<file path="src/rtl/mau_pkg.sv">
// -----------------------------------------------------------------------------
// mau_pkg
// Shared types and constants for the MAU datapath (alu_stage, mau_res_fifo, tx).
//
// Contents:
//   RES_W        width of the ALU result bus
//   DEPTH_DEF    default result-buffer depth
//   res_entry_t  one buffered result: {carry, data}
//   make_entry   packs a carry/data pair into a res_entry_t
// -----------------------------------------------------------------------------
package mau_pkg;

    localparam int RES_W     = 18;
    localparam int DEPTH_DEF = 4;

    typedef struct packed {
        logic             carry;
        logic [RES_W-1:0] data;
    } res_entry_t;

    // Builds a buffer entry from the ALU result and carry.
    function automatic res_entry_t make_entry(input logic c, input logic [RES_W-1:0] d);
        res_entry_t e;
        e.carry = c;
        e.data  = d;
        return e;
    endfunction

endpackage

</file>
<file path="src/rtl/mau_res_fifo.sv">
// -----------------------------------------------------------------------------
// mau_res_fifo
// Result buffer between alu_stage and the SPI tx stage. It holds up to DEPTH
// {carry, result} entries so the ALU can keep completing instructions while
// the host is still reading earlier results over SPI. The FIFO is
// first-word-fall-through: the head entry is visible on out_data/out_carry
// as soon as out_valid is high.
//
// Ports:
//   clk        in   clock
//   rst        in   synchronous active-high reset
//   flush      in   synchronous clear of all stored entries
//   in_valid   in   ALU result valid
//   in_ready   out  FIFO can accept an entry this cycle
//   in_data    in   ALU result
//   in_carry   in   ALU carry
//   out_valid  out  head entry available
//   out_ready  in   consumer takes the head entry
//   out_data   out  head result (0 when empty)
//   out_carry  out  head carry (0 when empty)
//   count      out  occupancy, 0..DEPTH
// -----------------------------------------------------------------------------
module mau_res_fifo #(
    parameter int RES_W = mau_pkg::RES_W,
    parameter int DEPTH = mau_pkg::DEPTH_DEF,
    parameter int CNT_W = $clog2(DEPTH) + 1
) (
    input  logic             clk,
    input  logic             rst,
    input  logic             flush,
    input  logic             in_valid,
    output logic             in_ready,
    input  logic [RES_W-1:0] in_data,
    input  logic             in_carry,
    output logic             out_valid,
    input  logic             out_ready,
    output logic [RES_W-1:0] out_data,
    output logic             out_carry,
    output logic [CNT_W-1:0] count
);

    import mau_pkg::*;

    // DEPTH must be a power of two >= 2, so the pointers are exactly
    // log2(DEPTH) bits wide and a full FIFO is distinguished from an empty
    // one only by the occupancy counter.
    localparam int PTR_W = $clog2(DEPTH);

    localparam logic [PTR_W-1:0] PTR_LAST = PTR_W'(DEPTH - 1);
    localparam logic [CNT_W-1:0] CNT_FULL = CNT_W'(DEPTH);

    // Entry storage; intentionally not reset, only the pointers qualify it.
    res_entry_t mem_r [DEPTH];

    logic [PTR_W-1:0] wr_ptr_r;
    logic [PTR_W-1:0] rd_ptr_r;
    logic [CNT_W-1:0] count_r;

    logic             push_s;
    logic             pop_s;
    logic             full_s;
    logic             empty_s;
    logic [PTR_W-1:0] wr_ptr_nxt_s;
    logic [PTR_W-1:0] rd_ptr_nxt_s;
    res_entry_t       head_s;

    // Status decode from registered occupancy only.
    always_comb begin
        full_s  = (count_r == CNT_FULL);
        empty_s = (count_r == {CNT_W{1'b0}});
    end

    // Upstream acceptance: depends only on rst/flush and registered state,
    // so a same-cycle pop at full does not open in_ready.
    always_comb begin
        if (rst || flush) begin
            in_ready = 1'b0;
        end else begin
            in_ready = !full_s;
        end
    end

    // Handshake qualification for both sides.
    always_comb begin
        push_s = in_valid && in_ready;
        pop_s  = out_valid && out_ready;
    end

    // Next pointer values with explicit wrap at DEPTH-1.
    always_comb begin
        if (wr_ptr_r == PTR_LAST) begin
            wr_ptr_nxt_s = {PTR_W{1'b0}};
        end else begin
            wr_ptr_nxt_s = wr_ptr_r + PTR_W'(1);
        end
        if (rd_ptr_r == PTR_LAST) begin
            rd_ptr_nxt_s = {PTR_W{1'b0}};
        end else begin
            rd_ptr_nxt_s = rd_ptr_r + PTR_W'(1);
        end
    end

    // Pointer and occupancy state; reset and flush both discard all entries.
    always_ff @(posedge clk) begin
        if (rst || flush) begin
            wr_ptr_r <= {PTR_W{1'b0}};
            rd_ptr_r <= {PTR_W{1'b0}};
            count_r  <= {CNT_W{1'b0}};
        end else begin
            if (push_s) begin
                wr_ptr_r <= wr_ptr_nxt_s;
            end else begin
                wr_ptr_r <= wr_ptr_r;
            end
            if (pop_s) begin
                rd_ptr_r <= rd_ptr_nxt_s;
            end else begin
                rd_ptr_r <= rd_ptr_r;
            end
            case ({push_s, pop_s})
                2'b10:   count_r <= count_r + CNT_W'(1);
                2'b01:   count_r <= count_r - CNT_W'(1);
                default: count_r <= count_r;
            endcase
        end
    end

    // Entry write; push_s is already blocked during rst/flush via in_ready.
    always_ff @(posedge clk) begin
        if (push_s) begin
            mem_r[wr_ptr_r] <= make_entry(in_carry, in_data);
        end else begin
            mem_r[wr_ptr_r] <= mem_r[wr_ptr_r];
        end
    end

    // Head read straight from storage: no bypass from the input side.
    always_comb begin
        head_s = mem_r[rd_ptr_r];
    end

    // Output side: head is shown only when valid, otherwise zeros.
    always_comb begin
        out_valid = !empty_s;
        if (!empty_s) begin
            out_data  = head_s.data;
            out_carry = head_s.carry;
        end else begin
            out_data  = {RES_W{1'b0}};
            out_carry = 1'b0;
        end
    end

    // Occupancy is exported directly from the registered counter.
    always_comb begin
        count = count_r;
    end

endmodule

</file>
<file path="config.mk">
export PLATFORM = ihp-sg13g2
export DESIGN_NAME = mau_res_fifo
export DESIGN_NICKNAME = d
export VERILOG_FILES = /design/src/rtl/mau_pkg.sv /design/src/rtl/mau_res_fifo.sv
export SDC_FILE = /design/constraint.sdc
export NUM_CORES = 1
export LEC_CHECK = 0
export BUFFER_PORTS_ARGS = -buffer_cell sg13g2_buf_2
export CAP_MARGIN = 30
export CORE_AREA = 20 20 135 138
export CTS_BUF_LIST = sg13g2_buf_8
export DETAILED_ROUTE_END_ITERATION = 8
export DIE_AREA = 0 0 155 158
export PLACE_DENSITY = 0.77
export SLEW_MARGIN = 20
export SYNTH_ARGS = -nofsm -noshare
export SYNTH_HDL_FRONTEND = slang
export SYNTH_SLANG_ARGS = --single-unit
</file>
<file path="constraint.sdc">
create_clock -name clk -period 2.7 [get_ports clk]
set_clock_uncertainty 0.15 [all_clocks]
set_input_delay 0.54 -clock clk [delete_from_list [all_inputs] [get_ports clk]]
set_output_delay 0.54 -clock clk [all_outputs]
set_load 0.05 [all_outputs]
</file>
==> results of run 1 <==
cells by family after synthesis:
group                     after synthesis  synth area share
AOI/OAI and AO/OA                      10            0.0156
other                                   1           0.00102
xor gates and xnor gates                2           0.00409
muxes                                  97             0.301
buffers and inverters                  20            0.0322
DFF                                    85             0.586
and+or+nand+nor                        46            0.0598
through the flow:
stage	std cells	setup slack, ns	hold slack (ns)	cell area, um^2	utilization
after floorplan	345	0.823	0.149	7710	-
after global placement	397	0.781	0.158	8100	0.622
after detailed placement	397	0.706	0.159	8100	0.622
after CTS	425	0.557	0.169	8560	0.658
after global routing	425	0.489	0.175	8560	0.658
final	425	0.587	0.167	8560	0.658
final timing paths:
check,startpoint,slack (ns),endpoint
max,register,0.59,out_data[14]
max reg2reg,count[0]$_SDFFE_PP0P_,0.97,mem_r[3][8]$_DFFE_PP_
min,mem_r[1][4]$_DFFE_PP_,0.17,mem_r[1][4]$_DFFE_PP_
min reg2reg,mem_r[1][4]$_DFFE_PP_,0.17,mem_r[1][4]$_DFFE_PP_
synthesized netlist by cell type:
library cell  count
a21oi_1           3
tiehi             1
or2_1             1
a21o_1            1
nand2b_1          2
nand3b_1          2
nor2b_1           1
buf_2             2
buf_4             7
dfrbpq_1         85
nand2_1           2
nor3_1            1
and4_1            1
and2_1           21
buf_1             7
nor4_1            1
buf_8             2
nor2_1            7
and3_1            1
nand3_1           4
a21oi_2           1
mux4_1           19
a221oi_1          2
nand4_1           1
mux2_1           78
inv_1             2
o21ai_1           3
xor2_1            2
or3_1             1
registers in the layout, indices dropped and copies added (netlist names), named ones only:
name      count
count         3
mem_r        76
rd_ptr_r      2
wr_ptr_r      2
layer usage:
layer | GRT usage | up-vias | wire length, um
Metal4 | 0 | 0 | 23
Metal5 | 0 | - | 0
Metal1 | - | 1276 | -
Metal3 | 0.0966 | 8 | 4670
Metal2 | 0.171 | 1048 | 6340
area by class of cell:
cell class                 count  area [um^2]
clock buffer                  17          401
clock inverter                11         59.9
fill                         617         4450
inverter                       2         10.9
multi-input combinational    155         2700
sequential                    85         4160
tie                           85          617
timing repair buffer          70          601
power by group:
| part | switching (mW) | internal, mW |
|---|---|---|
| clock network | 0.320 | 0.470 |
| logic | 0.0952 | 0.147 |
| registers | 0.0533 | 1.90 |
critical path, delay by kind of cell (launching register included):
family                 cells  cell delay [ns]
DFF                        1             0.38
muxes                      1             0.29
buffers and inverters      2             0.44
and+or+nand+nor            1             0.09
==> impl_metrics.tcl, run 1 <==
set metrics [dict create \
    port_buffers 47 \
    path_clk_slew_ns 0.03 \
    synth_warnings 1 \
    cts_root_buf "buf_8" \
    post-route-min-period_ns 2.11 \
    std_cell_rows 30 \
    hold_violations 0 \
    tightest_slew_ns 0.341 \
    synth-seq-cells 85 \
    taps 0 \
    ys_seq_area_frac 0.586 \
    fmaxAchievable_mhz 473 \
    gp_congestion 0.503 \
    clock-sinks 85 \
    cpMostUsedCell "buf_2" \
    grt_pass1_vias 2633 \
    critPathKind "register to output port" \
    area_growth_pct 20.5 \
    max_slew_margin 0.864 \
    drt_iter0_markers 71 \
    drv_cap 0 \
    numCtsBuffers 17 \
    dieArea_um2 24500 \
    crit_chain "buf_2 > mux4_1 > and2_1 > buf_2" \
    fin_nets 440 \
    yosysUniqueCellTypes 29 \
    powerDensity_nw_per_um2 349 \
    dr.pass1.iters 4 \
    post_drt_wl_per_cell_um 26.0 \
    final_cell_mix "dfrbpq_1 (85), tiehi (85), mux2_1 (78)" \
    grt_pass1_wl_um 17400 \
    synth_top_area_cell "dfrbpq_1" \
    cts_tree "built" \
    min_period_over_period 0.783 \
    cts_max_path_buffers 2 \
    cts_setup_buffers 0 \
    core_um2 13000 \
    final_max_slew_viol_count 0 \
    tns_ns 0 \
    clk_latency_ns 0.23 \
    cp.required_ns 2.01 \
    synth_area_per_cell_um2 27.2 \
    drv_fanout 1 \
    crit_arrival_ns 1.42 \
    postCtsHoldBufs 0 \
    syn_inst 261 \
    die_w_um 155 \
    power.total_mw 2.99 \
    wirelength_um 11000 \
    io_pins 48 \
    synth_area_um2 7100 \
    vias 2332 \
    initial_core_util 0.546 \
    rsz0062_at_grt "false" \
    grt_max_degree 17 \
    violations "fanout limit" \
    cp_slowest_stage_delay_ns 0.38 \
    hold_path_depth 1 \
    track_usage 0.0643 \
    n_antenna_cell 0 \
    h-tree-depth 4 \
    ctsResizeCount 0 \
    critPathSlowestCell "dfrbpq_1" \
    leakage_nw 329 \
    dpl.hpwl_um 8410 \
    detail-route-antenna-nets 0 \
    crit_path_start_kind "register" \
    drive_gt1_frac 0.162 \
    drc 0 \
    grt-ovfl-total 0 \
    yosys.area.top_type_share 0.586 \
    rr_worst_depth 6 \
    status "complete, but fails checks" \
    setup_viol 0 \
    min_path_type "register to register" \
    synth_area_leaders "dfrbpq_1 (59%), mux2_1 (20%), mux4_1 (10%)" \
    end_kind "output port" \
    die_h_um 158 \
    peakVddDrop_v 0.00325 \
    antenna_found_initial 0 \
    post_drt_via_cell_ratio 5.49 \
    worstPathMaxFanout 8 \
]
Power figures use the tool's default switching activity.
==> run 2, diff against run 1 <==
--- a/config.mk
+++ b/config.mk
@@ -7,11 +7,11 @@
 export LEC_CHECK = 0
 export BUFFER_PORTS_ARGS = -buffer_cell sg13g2_buf_2
 export CAP_MARGIN = 30
-export CORE_AREA = 20 20 135 138
+export CORE_AREA = 20 20 137 140
 export CTS_BUF_LIST = sg13g2_buf_8
 export DETAILED_ROUTE_END_ITERATION = 8
-export DIE_AREA = 0 0 155 158
-export PLACE_DENSITY = 0.77
+export DIE_AREA = 0 0 157 160
+export PLACE_DENSITY = 0.78
 export SLEW_MARGIN = 20
 export SYNTH_ARGS = -nofsm -noshare
 export SYNTH_HDL_FRONTEND = slang
==> constraint.sdc (replaced) <==
create_clock -name clk -period 1.8 [get_ports clk]
set_clock_uncertainty 0.15 [all_clocks]
set_input_delay 0.36 -clock clk [delete_from_list [all_inputs] [get_ports clk]]
set_output_delay 0.36 -clock clk [all_outputs]
set_load 0.05 [all_outputs]
==> impl_metrics.tcl, run 2 (synthesis gave the netlist of run 1 again) <==
set metrics [dict create \
    drv_cap 0 \
    clock-sinks 85 \
    post-route-min-period_ns 1.66 \
    power.total_mw 4.48 \
    cts_root_buf "buf_8" \
    cp.required_ns 1.29 \
    cts_max_path_buffers 2 \
    path_clk_slew_ns 0.03 \
    critPathKind "register to output port" \
    dieArea_um2 25100 \
    critPathLaunch "count[1]$_SDFFE_PP0P_" \
    critPathSlowestCell "or3_2" \
    std_cell_rows 31 \
    worstPathMaxFanout 8 \
    drv_fanout 1 \
    clk_latency_ns 0.23 \
    largest_register_ffs 76 \
    wirelength_um 11000 \
    tns_ns 0 \
    crit_path_start_kind "register" \
    fmaxAchievable_mhz 602 \
    detail-route-antenna-nets 0 \
    peakVddDrop_v 0.00498 \
    grt_pass1_vias 2650 \
    initial_core_util 0.520 \
    min_period_over_period 0.923 \
    violations "fanout limit" \
    antenna_found_initial 0 \
    gp_congestion 0.498 \
    dpl.hpwl_um 8280 \
    max_slew_margin 0.899 \
    core_um2 13700 \
    track_usage 0.0648 \
    fin_nets 442 \
    final_max_slew_viol_count 0 \
    vias 2308 \
    min_from "mem_r[2][18]$_DFFE_PP_" \
    cts_tree "built" \
    die_h_um 160 \
    die_w_um 157 \
    area_growth_pct 21.6 \
    wl_metal3_um 4810 \
    post_drt_via_cell_ratio 5.41 \
    crit_arrival_ns 1.15 \
    dr.pass1.iters 5 \
    route.metal4.wl_um 168 \
    min_path_type "register to register" \
    postCtsHoldBufs 0 \
    status "complete, but fails checks" \
    metal2Wirelength_um 6040 \
    cpMostUsedCell "buf_2" \
    rr_startpoint "count[1]$_SDFFE_PP0P_" \
    hold_violations 0 \
    grt_max_degree 17 \
    grt_pass1_wl_um 18000 \
    grt-ovfl-total 0 \
    taps 0 \
    drt_iter0_markers 66 \
    rsz0062_at_grt "false" \
    powerDensity_nw_per_um2 519 \
    drc 0 \
    leakage_nw 371 \
    h-tree-depth 4 \
    cp_slowest_stage_delay_ns 0.29 \
    tightest_slew_ns 0.253 \
    port_buffers 47 \
    drive_gt1_frac 0.190 \
    post_drt_wl_per_cell_um 25.8 \
    setup_viol 0 \
    n_antenna_cell 0 \
    final_cell_mix "dfrbpq_1 (85), tiehi (85), mux2_1 (78)" \
    end_kind "output port" \
    io_pins 48 \
    numCtsBuffers 17 \
    largest-register "mem_r" \
    crit_chain "or3_2 > buf_2 > and2_1 > buf_2" \
]
-- run 2: cell type report --
cell class	instances	area, um^2
clock buffer	17	401
clock inverter	11	59.9
fill	636	5030
inverter	2	10.9
multi-input combinational	155	2710
sequential	85	4160
tie	85	617
timing repair buffer	72	680
-- run 2: worst paths after layout --
path                            endpoint  slack, ns  depth (start not counted)
hold / removal    mem_r[2][18]$_DFFE_PP_       0.17                          1
hold reg to reg   mem_r[2][18]$_DFFE_PP_       0.17                          1
setup / recovery             out_data[4]       0.14                          4
setup reg to reg  mem_r[3][16]$_DFFE_PP_       0.32                          6
-- run 2: metrics by stage --
step           setup WS (ns)  hold WS (ns)  cells  cell area [um^2]   util
3_3_place_gp           0.167         0.158    399              8170  0.598
5_1_grt               0.0507         0.173    427              8640  0.632
6_report               0.138         0.165    427              8640  0.632
2_1_floorplan          0.103         0.149    345              7710      -
3_5_place_dp           0.136         0.161    399              8170  0.598
4_1_cts               0.0584         0.169    427              8630  0.632
-- run 2: per-layer routing --
metal   vias to the layer above  track usage  share of wire
Metal2                     1011        0.159           0.55
Metal3                       16        0.105           0.44
Metal4                        0            0          0.015
Metal1                     1281            -              -
Metal5                        -            0              0
-- run 2: worst max-delay path, delay by kind of cell, from the launching register on --
kind	cells	cell delay, ns
flops	1	0.25
simple gates	2	0.38
buf+inv	2	0.29
-- run 2: power by group --
part	switching (mW)	internal (mW)
registers	0.0794	2.85
clock network	0.475	0.705
logic	0.146	0.225
total	0.700	3.78
-- run 2: timing repair --
action / CTS / global route
gates resized for setup: 1 / 2
cloned: 0 / 0
setup endpoints to repair: 3 / 10
hold endpoints to repair: 0 / 0
setup buffers: 0 / 0
==> run 3, diff against run 2 <==
--- a/config.mk
+++ b/config.mk
@@ -11,6 +11,7 @@
 export CTS_BUF_LIST = sg13g2_buf_8
 export DETAILED_ROUTE_END_ITERATION = 8
 export DIE_AREA = 0 0 157 160
+export MAX_ROUTING_LAYER = Metal4
 export PLACE_DENSITY = 0.78
 export SLEW_MARGIN = 20
 export SYNTH_ARGS = -nofsm -noshare
==> constraint.sdc (replaced) <==
create_clock -name clk -period 1.8 [get_ports clk]
set_clock_uncertainty 0.15 [all_clocks]
set_input_delay 0.09 -clock clk [delete_from_list [all_inputs] [get_ports clk]]
set_output_delay 0.09 -clock clk [all_outputs]
set_load 0.05 [all_outputs]
==> impl_metrics.tcl, run 3 (synthesis gave the netlist of run 1 again) <==
set metrics [dict create \
    status "complete, but fails checks" \
    violations "fanout limit" \
    switching_share 0.160 \
    core_um2 13700 \
    p_switching_mw 0.726 \
    fin_cells 452 \
    cts_tree "built" \
    path_clk_slew_ns 0.03 \
    initial_core_util 0.520 \
    drv_fanout 1 \
    tightest_slew_ns 0.307 \
    gp_congestion 0.609 \
    min_from "out_ready" \
    largest-register "mem_r" \
    clk_latency_ns 0.23 \
    seqPwrFrac 0.647 \
    rsz0062_at_grt "false" \
    antenna_found_initial 0 \
    fin_util 0.656 \
    fmaxAchievable_mhz 601 \
    dr.pass1.iters 4 \
    post_drt_via_cell_ratio 5.37 \
    crit_path_start_kind "register" \
    end_kind "output port" \
    post_drt_wl_per_cell_um 25.4 \
    ctsResizeCount 0 \
    drive_gt1_frac 0.162 \
    powerDensity_nw_per_um2 505 \
    hold_violations 0 \
    worstPathMaxFanout 8 \
    cts_root_buf "buf_8" \
    setup_viol 0 \
    rr_startpoint "count[1]$_SDFFE_PP0P_" \
    peakVddDrop_v 0.00452 \
    clock-sinks 85 \
    detail-route-antenna-nets 0 \
    dpl.hpwl_um 8360 \
    crit_arrival_ns 1.42 \
    max_slew_margin 0.877 \
    grt_max_degree 17 \
    r2r_slack_ns 0.21 \
    leakage_nw 354 \
    power.total_mw 4.53 \
    die_w_um 157 \
    p_clk_frac 0.266 \
    vias 2428 \
    numCtsBuffers 17 \
    drc 0 \
    dieArea_um2 25100 \
    tns_ns 0 \
    largest_register_ffs 76 \
    track_usage 0.0904 \
    final_max_slew_viol_count 0 \
    holdPathEnd "rd_ptr_r[1]$_SDFFE_PP0P_" \
    io_pins 48 \
    wirelength_um 11500 \
    min_path_type "input port to register" \
    dp.cells 400 \
    min_period_over_period 0.924 \
    taps 0 \
    grt_pass1_vias 2731 \
    grt-ovfl-total 0 \
    drt_iter0_markers 115 \
    final_cell_mix "dfrbpq_1 (85), tiehi (85), mux2_1 (78)" \
    n_antenna_cell 0 \
    h-tree-depth 4 \
    post-route-min-period_ns 1.66 \
    fin_nets 467 \
    grt_pass1_wl_um 18400 \
    hold_path_depth 4 \
    critPathKind "register to output port" \
    cts_max_path_buffers 2 \
    area_growth_pct 26.2 \
    cp.required_ns 1.56 \
    intPower_mw 3.80 \
    rr_worst_depth 5 \
    fin_area_um2 8960 \
    r2r-end "wr_ptr_r[1]$_SDFFE_PP0P_" \
    die_h_um 160 \
    port_buffers 47 \
    place_area_um2 8130 \
    drv_cap 0 \
    std_cell_rows 31 \
    combinationalPowerShare 0.087 \
]
-- run 3: area by class of cell --
cell class	instances	area, um^2
fill	627	4700
clock buffer	17	401
clock inverter	11	59.9
tie	85	617
multi-input combinational	155	2700
timing repair buffer	97	1010
inverter	2	10.9
sequential	85	4160
-- run 3: how the worst max path moves through the flow --
stage | to | slack, ns | cells past startpoint
2_1_floorplan | mem_r[0][10]$_DFFE_PP_ | 0.21 | 6
3_3_place_gp | mem_r[1][1]$_DFFE_PP_ | 0.29 | 5
3_5_place_dp | mem_r[1][10]$_DFFE_PP_ | 0.19 | 5
4_1_cts | wr_ptr_r[1]$_SDFFE_PP0P_ | 0.01 | 7
5_1_grt | out_data[2] | 0.05 | 4
6_report | out_data[2] | 0.14 | 4
-- run 3: worst max-delay path, cell delays in order, from the launching register on --
cell      delay, ns
dfrbpq_1       0.37
buf_2          0.30
mux4_1         0.28
and2_1         0.10
buf_2          0.14
-- run 3: power by group through the flow --
stage / registers (mW) / logic [mW] / clock network (mW)
after global placement: 2.95 / 0.354 / 0
final: 2.93 / 0.396 / 1.20
after floorplan: 2.93 / 0.291 / 0
after CTS: 2.93 / 0.393 / 1.22
after global routing: 2.95 / 0.429 / 1.29
after detailed placement: 2.96 / 0.362 / 0
-- run 3: per-layer routing --
metal   up-vias  routed length [um]  GRT usage
Metal1     1322                   -          -
Metal2     1094                6740      0.171
Metal3       12                4690     0.0981
Metal4        0                  31          0
Metal5        -                   0          -
-- run 3: what timing repair did --
| item | 4_1_cts | 5_1_grt |
|---|---|---|
| setup buffers | 0 | 2 |
| hold buffers | 22 | 0 |
| hold endpoints to repair | 78 | 0 |
| endpoints found under the setup margin | 0 | 1 |
-- run 3: per-stage QoR --
| step | hold WS, ns | setup WS, ns |
|---|---|---|
| 2_1_floorplan | 0.0691 | 0.206 |
| 3_3_place_gp | 0.158 | 0.292 |
| 3_5_place_dp | 0.160 | 0.188 |
| 4_1_cts | 0.00707 | 0.0110 |
| 5_1_grt | 0.0258 | 0.0533 |
| 6_report | 0.0123 | 0.137 |
